**config.mk**
```make
export PLATFORM = asap7
export DESIGN_NAME = seg7_scan_driver
export DESIGN_NICKNAME = d
export VERILOG_FILES = /design/src/rtl/seg7_pkg.sv /design/src/rtl/seg7_digit_decode.sv /design/src/rtl/seg7_scan_driver.sv
export SDC_FILE = /design/constraint.sdc
export NUM_CORES = 1
export LEC_CHECK = 0
export BUFFER_PORTS_ARGS = -buffer_cell BUFx2_ASAP7_75t_R
export CAP_MARGIN = 0
export CORE_ASPECT_RATIO = 1.25
export CORE_MARGIN = 1
export CORE_UTILIZATION = 55
export CORNER = BC
export DETAILED_ROUTE_END_ITERATION = 16
export GPL_TIMING_DRIVEN = 1
export HOLD_SLACK_MARGIN = 10.0
export PLACE_DENSITY = 0.79
export RECOVER_POWER = 50
export SETUP_SLACK_MARGIN = 10.0
export SYNTH_ARGS = -nofsm -noshare
export SYNTH_HDL_FRONTEND = slang
export SYNTH_SLANG_ARGS = --single-unit
export TNS_END_PERCENT = 100
```
**constraint.sdc**
```tcl
# times in ps, capacitances in fF
create_clock -name clk -period 540 [get_ports clk]
set_input_delay 108 -clock clk [delete_from_list [all_inputs] [get_ports clk]]
set_output_delay 108 -clock clk [all_outputs]
set_load 2 [all_outputs]
```
**src/rtl/seg7_pkg.sv**
```systemverilog
// Shared types, constants and digit/glyph helpers for the seven-segment scan driver.
package seg7_pkg;

    localparam int unsigned DATA_W = 32;
    localparam int unsigned SEG_W  = 7;
    localparam int unsigned AN_W   = 8;

    localparam logic [SEG_W-1:0] SEG_BLANK = 7'h7F;
    localparam logic [SEG_W-1:0] SEG_DASH  = 7'h3F;
    localparam logic [AN_W-1:0]  AN_OFF    = 8'hFF;

    typedef enum logic [1:0] {
        MODE_BIN = 2'd0,
        MODE_OCT = 2'd1,
        MODE_HEX = 2'd2,
        MODE_BCD = 2'd3
    } disp_mode_e;

    // One complete display request as accepted from the source.
    typedef struct packed {
        logic [DATA_W-1:0] data;
        disp_mode_e        mode;
        logic              blank_lz;
    } disp_val_t;

    localparam disp_val_t DISP_RST = '{data: '0, mode: MODE_HEX, blank_lz: 1'b0};

    // Active-low {g,f,e,d,c,b,a} glyph for a hex digit.
    function automatic logic [SEG_W-1:0] hex_glyph(input logic [3:0] d);
        logic [SEG_W-1:0] s;
        case (d)
            4'h0: s = 7'h40;
            4'h1: s = 7'h79;
            4'h2: s = 7'h24;
            4'h3: s = 7'h30;
            4'h4: s = 7'h19;
            4'h5: s = 7'h12;
            4'h6: s = 7'h02;
            4'h7: s = 7'h78;
            4'h8: s = 7'h00;
            4'h9: s = 7'h10;
            4'hA: s = 7'h08;
            4'hB: s = 7'h03;
            4'hC: s = 7'h46;
            4'hD: s = 7'h21;
            4'hE: s = 7'h06;
            4'hF: s = 7'h0E;
        endcase
        return s;
    endfunction

    // Raw digit at position idx of a value, according to its encoding.
    function automatic logic [3:0] digit_of(input logic [DATA_W-1:0] value,
                                            input disp_mode_e        mode,
                                            input logic [2:0]        idx);
        logic [3:0] dig;
        case (mode)
            MODE_BIN: dig = {3'b000, value[idx]};
            MODE_OCT: dig = {1'b0, 3'(value >> ({2'b00, idx} * 5'd3))};
            default:  dig = 4'(value >> {idx, 2'b00});
        endcase
        return dig;
    endfunction

endpackage

```
**src/rtl/seg7_digit_decode.sv**
```systemverilog
// Maps one raw digit to its active-low segment pattern; out-of-range BCD shows a dash.
module seg7_digit_decode
    import seg7_pkg::*;
(
    input  disp_mode_e       mode_i,
    input  logic [3:0]       raw_i,
    output logic [SEG_W-1:0] seg_c_o,
    output logic             invalid_c_o
);

    always_comb begin
        invalid_c_o = (mode_i == MODE_BCD) && (raw_i > 4'd9);
        seg_c_o     = invalid_c_o ? SEG_DASH : hex_glyph(raw_i);
    end

endmodule

```
**src/rtl/seg7_scan_driver.sv**
```systemverilog
// Time-multiplexed 8-digit common-anode display driver with frame-aligned value swaps,
// leading-zero blanking and per-slot ghost-suppression blanking.
module seg7_scan_driver
    import seg7_pkg::*;
#(
    parameter int unsigned REFRESH_DIV = 100000,
    parameter int unsigned BLANK_CYC   = 2,
    parameter int unsigned NUM_DIGITS  = 8
) (
    input  logic              clk,
    input  logic              rst,
    input  logic              in_valid,
    output logic              in_ready,
    input  logic [DATA_W-1:0] in_data,
    input  logic [1:0]        in_mode,
    input  logic              in_blank_lz,
    output logic [AN_W-1:0]   an,
    output logic [SEG_W-1:0]  seg,
    output logic              dp,
    output logic              bcd_err
);

    localparam int unsigned CNT_W = (REFRESH_DIV > 1) ? $clog2(REFRESH_DIV) : 1;
    localparam int unsigned IDX_W = $clog2(NUM_DIGITS);

    logic [CNT_W-1:0] cnt_q, cnt_d;
    logic [IDX_W-1:0] idx_q, idx_d;
    logic             pending_q, pending_d;
    disp_val_t        pend_q, pend_d;
    disp_val_t        shadow_q, shadow_d;
    logic             ready_q, ready_d;
    logic [AN_W-1:0]  an_q, an_d;
    logic [SEG_W-1:0] seg_q, seg_d;
    logic             bcd_err_q, bcd_err_d;

    logic [3:0]            dig_raw [NUM_DIGITS];
    logic [SEG_W-1:0]      dig_seg [NUM_DIGITS];
    logic [NUM_DIGITS-1:0] dig_nz;
    logic [NUM_DIGITS-1:0] dig_inv;

    logic             tick_c;
    logic             boundary_c;
    logic             accept_c;
    logic             blank_c;
    logic [IDX_W-1:0] msd_c;

    // Every digit of the shown value is decoded so BCD errors and blanking see the whole value.
    for (genvar g = 0; g < NUM_DIGITS; g++) begin : g_digit
        assign dig_raw[g] = digit_of(shadow_q.data, shadow_q.mode, IDX_W'(g));
        assign dig_nz[g]  = |dig_raw[g];

        seg7_digit_decode u_decode (
            .mode_i      (shadow_q.mode),
            .raw_i       (dig_raw[g]),
            .seg_c_o     (dig_seg[g]),
            .invalid_c_o (dig_inv[g])
        );
    end

    // Most-significant nonzero displayed digit; stays 0 for an all-zero value.
    always_comb begin
        msd_c = '0;
        for (int i = 0; i < NUM_DIGITS; i++) begin
            if (dig_nz[i]) begin
                msd_c = IDX_W'(i);
            end
        end
    end

    always_comb begin
        cnt_d     = cnt_q;
        idx_d     = idx_q;
        pending_d = pending_q;
        pend_d    = pend_q;
        shadow_d  = shadow_q;
        an_d      = AN_OFF;
        seg_d     = SEG_BLANK;

        tick_c     = (cnt_q == CNT_W'(REFRESH_DIV - 1));
        boundary_c = tick_c && (idx_q == IDX_W'(NUM_DIGITS - 1));
        accept_c   = in_valid && ready_q;
        blank_c    = shadow_q.blank_lz && (idx_q > msd_c);

        if (tick_c) begin
            cnt_d = '0;
            idx_d = idx_q + IDX_W'(1);
        end else begin
            cnt_d = cnt_q + CNT_W'(1);
        end

        // in_ready is low whenever pending is set, so accept and swap never coincide.
        if (accept_c) begin
            pending_d = 1'b1;
            pend_d    = '{data: in_data, mode: disp_mode_e'(in_mode), blank_lz: in_blank_lz};
        end else if (boundary_c && pending_q) begin
            pending_d = 1'b0;
            shadow_d  = pend_q;
        end

        ready_d   = !pending_d;
        bcd_err_d = |dig_inv;

        // Segments follow the new digit immediately; the anode waits out the blank window.
        if (!blank_c) begin
            seg_d = dig_seg[idx_q];
            if (cnt_q >= CNT_W'(BLANK_CYC)) begin
                an_d = ~(AN_W'(1) << idx_q);
            end
        end
    end

    always_ff @(posedge clk) begin
        if (rst) begin
            cnt_q     <= '0;
            idx_q     <= '0;
            pending_q <= 1'b0;
            pend_q    <= DISP_RST;
            shadow_q  <= DISP_RST;
            ready_q   <= 1'b0;
            an_q      <= AN_OFF;
            seg_q     <= SEG_BLANK;
            bcd_err_q <= 1'b0;
        end else begin
            cnt_q     <= cnt_d;
            idx_q     <= idx_d;
            pending_q <= pending_d;
            pend_q    <= pend_d;
            shadow_q  <= shadow_d;
            ready_q   <= ready_d;
            an_q      <= an_d;
            seg_q     <= seg_d;
            bcd_err_q <= bcd_err_d;
        end
    end

    assign in_ready = ready_q;
    assign an       = an_q;
    assign seg      = seg_q;
    assign bcd_err  = bcd_err_q;
    assign dp       = 1'b1;

endmodule

```
==> results of run 1 <==
-- registers in the layout (all words and copies together), names as in the netlist --
name       flops
pend_q        35
shadow_q      35
cnt_q         17
an             8
seg            7
idx_q          3
bcd_err        1
in_ready       1
pending_q      1
-- cell usage after synthesis, types with 5 or more instances --
master / n
OR4x1: 27
OA21x2: 47
OR2x2: 25
BUFx3: 11
AO32x1: 11
AND3x1: 25
OR3x1: 44
OAI21x1: 30
AND4x1: 16
AO221x1: 10
AOI211x1: 6
NAND2x1: 95
OA211x2: 92
BUFx2: 72
NOR2x1: 53
XOR2x2: 10
AOI21x1: 20
INVx1: 60
XNOR2x2: 9
AND5x1: 5
AO21x1: 101
DFFHQNx1: 108
OR5x1: 12
AOI221x1: 7
AND2x2: 36
-- cells by family (layout without fill, tap and decap cells) --
family	after synthesis	in the layout	synth area share, %
other	1	1	0.03802
AND/OR/NAND/NOR	347	347	27.82
AO/OA/AOI/OAI	347	347	34.28
XOR/XNOR	19	19	2.649
flip-flops	108	108	27.38
buffers and inverters	145	136	7.833
-- metal layers --
metal  GRT usage, %  share of wire [%]
M7                0                  0
M6                0                  0
M5            2.073                1.9
M4            2.490                9.9
M3            21.91                 50
M2            24.30                 38
-- power breakdown --
part / switching [uW] / internal [uW] / leakage (uW)
combinational: 21.3 / 23.9 / 0.0658
clock: 119 / 57.4 / 0.00141
sequential: 5.76 / 311 / 0.0172
-- final timing paths --
check	cells after the start	endpoint
max reg2reg	7	seg[3]
min	1	cnt_q[0]
max	7	seg[3]
min reg2reg	1	cnt_q[0]
-- layout make-up --
| type | instances | area [um2] |
|---|---|---|
| clock buffers | 10 | 1.035 |
| clock inverters | 6 | 1.560 |
| fillers | 1144 | 86.44 |
| inverters | 61 | 2.683 |
| multi-input cells | 713 | 74.46 |
| flip-flops and latches | 108 | 31.51 |
| well taps | 118 | 3.441 |
| tie cells | 1 | 0.04374 |
| repair buffers | 59 | 4.418 |
-- through the flow --
step                setup WS [ps]  instances
finish                      178.9       1076
global route                176.2       1076
CTS                         202.8       1076
detailed placement          203.5       1060
global placement            208.8       1060
floorplan                   256.1        967
-- critical path: cells and delay by family, from the launching register on --
kind,cells,cell delay [ps]
AO/OA/AOI/OAI,4,166
AND/OR/NAND/NOR,2,58
flip-flops,1,48
buffers and inverters,1,26
==> impl_results.md, run 1 <==
- Status: complete, no violations
- Final Hold Vio Count: 0
- Vias in the first global route: 7788
- CP Class: reg2reg
- Placed inst area: 116.6 um2
- CTS Sinks: 108
- Crit path capture type: register
- Syn Nets: 1005
- Synth area leaders: DFFHQNx1, OA211x2, AO21x1
- # IOs: 56
- Arrival @ worst endpoint: 406 ps
- Mapped cell area: 115.0 um2
- Most frequent cells in the layout: DFFHQNx1, AO21x1, NAND2x1
- Tcrit/Tclk final: 66.87%
- Avg Cell Area, Syn: 0.1190 um2
- Yosys top cell area share: 27.38%
- Power Density: 4519 nW/um2
- Yosys top cell by area: DFFHQNx1
- Root Buffer: BUFx4
- Commonest non-fill, non-tap cell in the layout: DFFHQNx1
- Area grow syn2layout: 3.575%
- Longest Clk Path Bufs: 2
- Crit path from: shadow_q[2]
- Req. time, crit path: 584 ps
- 1st-iter DRT viols: 354
- Clock latency on the worst-skew pair: 53 ps
- Minimum clock period: 361.1 ps
- DP HPWL: 1702 um
- Num CTS Buffers: 9
- Maximum vdd ir drop: 0.002356 V
- Warnings from Yosys: 1
- WL/cell: 2.172 um
- Die X: 14.94 um
- Hold slack: 48.58 ps
- Worst reg2reg path startpoint: shadow_q[2]
- Sequential element share of the synthesized area: 27.38%
- Total wire length: 2337 um
- PortBufs: 54
- Total track usage: 10.49%
- H-tree depth: 3
- RSZ-0062 raised after global routing: no
- Core Region: 205.6 um2
- Max Cap Viol: 0
- CTS Hold Buffers Added: 0
- Yosys cell types: 44
- Ant diodes: 0
- ANT nets after route: 0
- Pleak: 0.08446 uW
- Drt pass-1 iters: 4
- Nets: 991
- Slowest stage delay, CP: 76 ps
- Initial core utilization: 55.95%
- Final setup TNS: 0 ps
- Clock Pin Slew Worst Setup and Hold Paths: 27 ps
- TritonCTS clock tree: done
- Critical Path Start Type: register
- Via Count: 8692
- Die height: 18.17 um
- M3 Wirelength: 1180 um
- Vias/cell: 8.078
- Worst reg-to-reg setup slack: 179 ps
- Max-slew violation count: 0
- Cell Chain, Critical Path: BUFx6f -> OA211x2 -> OR3x1 -> OA22x2 -> OR5x1 -> OAI21x1 -> AO31x2
- Flops & latches, synth: 108
- Fin util: 57.95%
- Hold Crit Class: reg2reg
- Cell count after synthesis: 967
- Setup bufs post-CTS: 0
- Startpoint of the worst hold path: cnt_q[0]
- Global-route wire length before repair: 3765 um
- Drt drc: 0
- Normalized max-slew margin: 36.75%
- Routability Congestion: 0.5761
- Site row count: 59
- Ys flop type: DFFHQNx1
- Share of cells above drive strength 1: 32.99%
- Max FO, Critical Path: 104
- M2 WL: 880 um
- Layout Skew: 4.763 ps
- Final setup viols: 0
- Die ar.: 271.4 um2
- Max Fclk: 2.769 GHz
- Worst slew pin tran: 202.4 ps
- CP max-delay cell: OA211x2
- Power Total: 538.5 uW
- Pin count of the biggest net entering global routing: 105
- Async SR Flop Fraction: 0%
- WL M4: 231 um
- Post_cts resized: 0
- Residual overflow from global routing: 0
- Final Cell Area: 119.1 um2
Power figures use the tool's default switching activity.
==> run 2: changes to the inputs <==
--- a/config.mk
+++ b/config.mk
@@ -5,6 +5,7 @@
 export SDC_FILE = /design/constraint.sdc
 export NUM_CORES = 1
 export LEC_CHECK = 0
+export ABC_AREA = 1
 export BUFFER_PORTS_ARGS = -buffer_cell BUFx2_ASAP7_75t_R
 export CAP_MARGIN = 0
 export CORE_ASPECT_RATIO = 1.25
==> constraint.sdc (replaced) <==
# times in ps, capacitances in fF
create_clock -name clk -period 350 [get_ports clk]
set_input_delay 70 -clock clk [delete_from_list [all_inputs] [get_ports clk]]
set_output_delay 70 -clock clk [all_outputs]
set_load 2 [all_outputs]
==> run 2 against run 1 <==
- synthesized area shrank 0.43%
- sequential power grew 55%
- first-iteration DRC count shrank 64%
- via count shrank 10%
- die area shrank 0.38%
- routed wire length shrank 13%
- hold slack lost 19 ps
- power grew 50%
- worst setup slack lost 130 ps
- sequential cell count is the same
- clock-buffer cell count grew 1
- register-to-register slack lost 130 ps
- largest power group unchanged
==> impl_results.md, run 2 <==
- M4 Track Usage GR: 1.907% (-0.58 points)
- Synth area leaders: DFFHQNx1, NOR2x1, OAI21x1
- Normalized max-slew margin: 4.310% (-32 points)
- Commonest cells post-synth: NOR2x1, NAND2x1, INVx1
- Status: complete, no violations
- Drt pass-1 iters: 4 (unchanged)
- Commonest non-fill, non-tap cell in the layout: NOR2x1
- Vias in the first global route: 7312 (-6.1%)
- Longest Clk Path Bufs: 2 (unchanged)
- Core Region: 204.7 um2 (-0.42%)
- Switching Share: 26.66% (-0.43 points)
- Nets: 1072 (+8.2%)
- Die ar.: 270.3 um2 (-0.38%)
- Pin count of the biggest net entering global routing: 71 (-32%)
- Total wire length: 2039 um (-13%)
- Async SR Flop Fraction: 0% (unchanged)
- GR Util M3: 20.45% (-1.5 points)
- Tcrit/Tclk final: 85.67% (+19 points)
- Clock latency on the worst-skew pair: 53 ps (about the same)
- Yosys top cell by area: DFFHQNx1
- Total track usage: 9.469% (-1.0 points)
- Max Cap Viol: 0 (unchanged)
- Routability Congestion: 0.5676 (-1.5%)
- 1st-iter DRT viols: 128 (-64%)
- Worst slew pin tran: 306.2 ps (+103.8 ps)
- Initial core utilization: 55.95% (about the same)
- Max FO, Critical Path: 18 (-83%)
- Critical Path Start Type: register
- DP HPWL: 1702 um (about the same)
- Die X: 14.91 um (-0.19%)
- Minimum clock period: 299.9 ps (-61.26 ps)
- Multi-input gate area: 74.26 um2 (-0.27%)
- Setup bufs post-CTS: 0 (unchanged)
- Global-route wire length before repair: 3399 um (-9.7%)
- ANT nets after route: 0 (unchanged)
- PortBufs: 54 (unchanged)
- Fillcell total: 1125 (-1.7%)
- Final setup viols: 0 (unchanged)
- Fin util: 59.44% (+1.5 points)
- Power Density: 6641 nW/um2 (+47%)
- Req. time, crit path: 389 ps (-196 ps)
- Share of cells above drive strength 1: 18.00% (-15 points)
- Root Buffer: BUFx4
- H-tree depth: 3 (unchanged)
- Most crowded layer after global routing: M2
- Syn Nets: 1033 (+2.8%)
- Cell count after synthesis: 995 (+2.9%)
- Flops & latches, synth: 108 (unchanged)
- WL/cell: 1.762 um (-19%)
- Arrival @ worst endpoint: 338 ps (-67 ps)
- Most frequent cells in the layout: NOR2x1, NAND2x1, INVx1, DFFHQNx1, OAI21x1
- Gate power share: 8.1% (-0.3 points)
- Area grow syn2layout: 6.238%
- Warnings from Yosys: 1 (unchanged)
- Cell internal pwr: 592.5 uW (+51%)
- CTS Sinks: 108 (unchanged)
- Vias/cell: 6.754 (-16%)
- Max Fclk: 3.335 GHz (+20%)
- Final Hold Vio Count: 0 (unchanged)
- Clock Pin Slew Worst Setup and Hold Paths: 25 ps (-2 ps)
- Largest regs: pend_q x35, shadow_q x35, cnt_q x17
- Site row count: 59 (unchanged)
- Pleak: 0.07829 uW (-7.3%)
- Ant diodes: 0 (unchanged)
- Count leader, synth: NOR2x1
- CP Class: reg2reg
- Final setup TNS: 0 ps (unchanged)
- Psw: 215.5 uW (+48%)
- Register area: 31.49 um2 (about the same)
- TritonCTS clock tree: done
- Residual overflow from global routing: 0 (unchanged)
- Maximum vdd ir drop: 0.002760 V (+17%)
- Yosys cell types: 33 (-25%)
- M2 usage: 21.73% (-2.6 points)
- Num CTS Buffers: 9 (unchanged)
- Sequential power share: 60.8% (+1.9 points)
- Max-slew violation count: 0 (unchanged)
- CTS Hold Buffers Added: 0 (unchanged)
- RSZ-0062 raised after global routing: no
- Clk pwr share: 31.1% (-1.6 points)
- # IOs: 56 (unchanged)
- Via Count: 7814 (-10%)
- Sequential element share of the synthesized area: 27.49% (+0.12 points)
- Layout Skew: 6.255 ps (+1.492 ps)
- Drt drc: 0 (unchanged)
- Ys flop type: DFFHQNx1
- Avg Cell Area, Syn: 0.1151 um2 (-3.2%)
- Mapped cell area: 114.5 um2 (-0.43%)
- Yosys top cell area share: 27.49% (+0.12 points)
- Crit path capture type: register
- Post_cts resized: 0 (unchanged)
- Hold Crit Class: in2reg
- Die height: 18.13 um (-0.19%)
[run 2: through the flow]
step	worst slack, ps	cells	cell area, um2	power [uW]	hold WS, ps
CTS	51.44	1157	121.8	810.8	27.38
floorplan	100.6	995	114.5	557.4	36.53
global placement	61.31	1141	119.8	573.6	37.34
global route	40.97	1157	121.7	828.6	27.01
finish	50.14	1157	121.7	808.1	29.09
detailed placement	59.52	1141	119.8	574.5	37.75
[run 2: cell families after synthesis]
kind of cell	Yosys count	share of synthesized area (%)
AO/OA/AOI/OAI	311	30.27
XOR/XNOR	2	0.2800
buffers and inverters	157	7.637
flip-flops	108	27.49
other	1	0.03819
AND/OR/NAND/NOR	416	34.28
[run 2: worst paths after layout]
kind	startpoint	to	slack (ps)	depth (start not counted)
max	shadow_q[2]	seg[3]	50	9
min	in_data[2]	pend_q[5]	29	3
max reg2reg	shadow_q[2]	seg[3]	50	9
min reg2reg	pend_q[21]	pend_q[21]	38	1
[run 2: cell type report]
type,count,share of cell area (%)
Sequential cell,108,25.88
Tap cell,118,2.828
Timing Repair Buffer,64,3.990
Inverter,121,4.565
Multi-Input combinational cell,729,61.02
Tie cell,1,0.03595
Clock buffer,11,0.9106
Clock inverter,5,0.7668
[run 2: layer usage]
metal  routed length, um  part of all wire [%]
M7                     0                     0
M6                     0                     0
M5                    26                   1.3
M4                   128                   6.3
M3                  1054                    52
M2                   829                    41
[run 2: critical path, cell delays in order, from the launching register on]
cell,delay [ps]
DFFHQNx1,58
NAND2x2,51
NOR2x1,31
NOR2x1,26
NAND2x1,15
INVx1,15
AND3x1,20
OA21x2,20
AOI21x1,26
NAND3x1,20
[run 2: power groups by stage]
stage / registers, uW / logic, uW / clock network, uW
floorplan: 509 / 48.4 / 0
global placement: 510 / 63.6 / 0
detailed placement: 510 / 64.3 / 0
CTS: 491 / 64.3 / 255
global route: 493 / 68.8 / 267
finish: 491 / 65.6 / 251
==> run 3: changes to the inputs <==
--- a/config.mk
+++ b/config.mk
@@ -6,7 +6,7 @@
 export NUM_CORES = 1
 export LEC_CHECK = 0
 export ABC_AREA = 1
-export BUFFER_PORTS_ARGS = -buffer_cell BUFx2_ASAP7_75t_R
+export BUFFER_PORTS_ARGS = -buffer_cell BUFx3_ASAP7_75t_R
 export CAP_MARGIN = 0
 export CORE_ASPECT_RATIO = 1.25
 export CORE_MARGIN = 1
==> run 3 against run 2 <==
- the flow now finishes with violations (max-slew violations)
- sequential power is essentially flat
- clock-buffer cell count is the same
- sequential share of layout area shrank 0.17 points
- cell count is the same
- maximum frequency shrank 0.77%
- combinational power grew 5.3%
- critical path depth is the same
- via count grew 1.1%
- routed wire length grew 0.59%
- global-route usage grew 0.18 points
- die area is the same
- sequential cell count is the same
- largest cell class unchanged
- highest routed layer unchanged
==> impl_results.md, run 3 (same netlist as run 2, synthesis figures left out) <==
- Status: finished, violations left
- Failing checks: max-slew violations
- Fillcell total: 1167 (+3.7%)
- Pre-CTS WS: 55.85 ps (-3.665 ps)
- Residual overflow from global routing: 0 (unchanged)
- Final WS setup: 47.81 ps (-2.337 ps)
- Initial core utilization: 55.95% (unchanged)
- Share of cells above drive strength 1: 18.00% (unchanged)
- Worst Setup EP: seg[3]
- Final setup TNS: 0 ps (unchanged)
- Reg2reg end: seg[3]
- Hold Crit Class: in2reg
- Dpl cells: 1142 (+0.088%)
- Most frequent cells in the layout: NOR2x1, NAND2x1, INVx1, DFFHQNx1, OAI21x1
- Drt drc: 0 (unchanged)
- Die ar.: 270.3 um2 (unchanged)
- Die X: 14.91 um (unchanged)
- Commonest non-fill, non-tap cell in the layout: NOR2x1
- Maximum vdd ir drop: 0.002989 V (+8.3%)
- CTS Sinks: 108 (unchanged)
- RSZ-0062 raised after global routing: no
- Normalized max-slew margin: -3.704% (-8.0 points)
- Post_cts resized: 0 (unchanged)
- Worst reg2reg path startpoint: shadow_q[2]
- Final setup viols: 0 (unchanged)
- Kind of cell adding the most delay to the critical path: simple AND/OR/NAND/NOR gates
- H-tree depth: 3 (unchanged)
- Crit path depth: 9 (unchanged)
- Register area: 31.49 um2 (unchanged)
- Arrival @ worst endpoint: 341 ps (+3 ps)
- Worst reg-to-reg setup slack: 48 ps (-2 ps)
- Slowest stage delay, CP: 58 ps (about the same)
- Drt pass-1 iters: 4 (unchanged)
- Setup bufs post-CTS: 0 (unchanged)
- Global-route wire length before repair: 3471 um (+2.1%)
- Final Hold Vio Count: 0 (unchanged)
- Vias/cell: 6.825 (+1.1%)
- ANT nets after route: 0 (unchanged)
- Area grow syn2layout: 6.925%
- Tcrit/Tclk final: 86.34% (+0.67 points)
- Multi-input gate area: 74.26 um2 (unchanged)
- Power Total: 856.5 uW (+6.0%)
- # IOs: 56 (unchanged)
- Max-slew violation count: 25 (+25)
- Minimum clock period: 302.2 ps (+2.337 ps)
- CP max-delay cell: DFFHQNx1
- Routability Congestion: 0.5720 (+0.78%)
- Power Density: 6993 nW/um2 (+5.3%)
- Vias in the first global route: 7377 (+0.89%)
- TritonCTS clock tree: done
- Root Buffer: BUFx4
- Cell Chain, Critical Path: NAND2x2 -> OAI22x1 -> INVx2 -> NAND2x1 -> INVx1 -> AND4x1 -> OA21x2 -> AOI21x1 -> NAND3x1
- Nets: 1073 (+0.093%)
- Total track usage: 9.647% (+0.18 points)
- Pin count of the biggest net entering global routing: 71 (unchanged)
- Ant diodes: 0 (unchanged)
- Num CTS Buffers: 9 (unchanged)
- PortBufs: 54 (unchanged)
- 1st-iter DRT viols: 172 (+34%)
- WL/cell: 1.773 um (+0.59%)
- Clock latency on the worst-skew pair: 53 ps (about the same)
- Crit path capture type: register
- Clock Pin Slew Worst Setup and Hold Paths: 26 ps (about the same)
- Max FO, Critical Path: 18 (unchanged)
- Site row count: 59 (unchanged)
- Pleak: 0.07961 uW (+1.7%)
- Longest Clk Path Bufs: 2 (unchanged)
- Layout Skew: 5.092 ps (-1.163 ps)
- Critical Path Start Type: register
- CTS Hold Buffers Added: 0 (unchanged)
- Core Region: 204.7 um2 (unchanged)
- Max Fclk: 3.309 GHz (-0.77%)
- Max Cap Viol: 0 (unchanged)
- Req. time, crit path: 389 ps (about the same)
- Largest regs: pend_q x35, shadow_q x35, cnt_q x17
- Total wire length: 2051 um (+0.59%)
- Via Count: 7897 (+1.1%)
- Cells on worst reg2reg path: 9 (unchanged)
- DP HPWL: 1713 um (+0.63%)
- Worst slew pin tran: 331.9 ps (+25.64 ps)
- CP Class: reg2reg
- Crit path from: shadow_q[2]
- Die height: 18.13 um (unchanged)
- Non-filler cells, final: 1157 (unchanged)
- Critical path buffer and inverter count: 2 (+1)
run 3: worst register-to-register path, stage delays in order, from the launching register on:
cell and delay, ps:
DFFHQNx1 58, NAND2x2 53, OAI22x1 45, INVx2 20, NAND2x1 14, INVx1 9
AND4x1 22, OA21x2 21, AOI21x1 26, NAND3x1 21
run 3: worst min-delay path by stage:
stage                           from          to  depth (start not counted)
after CTS                 in_data[0]   pend_q[3]                          3
after global placement     pend_q[1]   pend_q[1]                          1
after floorplan           pend_q[31]  pend_q[31]                          1
after global routing      in_data[4]   pend_q[7]                          3
final                     in_data[0]   pend_q[3]                          3
after detailed placement   pend_q[8]   pend_q[8]                          1
run 3: cell type report:
class	instances	share of cell area, %
flip-flops and latches	108	25.71
clock buffers	11	1.298
multi-input cells	729	60.63
well taps	118	2.810
repair buffers	65	4.429
clock inverters	4	0.5476
inverters	121	4.536
tie cells	1	0.03571
run 3: metal layers:
layer,wire length [um],up-vias,track usage [%]
M1,-,3341,-
M2,824,4247,22.58
M3,1057,279,20.27
M4,134,30,1.936
M5,34,0,1.921
M6,0,0,0
M7,0,-,0
run 3: stage by stage:
stage	util, %	hold WS (ps)	cell area, um2
after floorplan	-	36.53	114.5
final	59.82	27.44	122.5
after detailed placement	58.91	37.66	120.6
after global placement	58.91	37.34	120.6
after CTS	60.01	26.31	122.9
after global routing	59.82	24.87	122.5
run 3: power by group:
group	internal [uW]	total (uW)	switching [uW]
sequential	479	491	12.1
clock	130	296	166
combinational	31.7	69.1	37.4
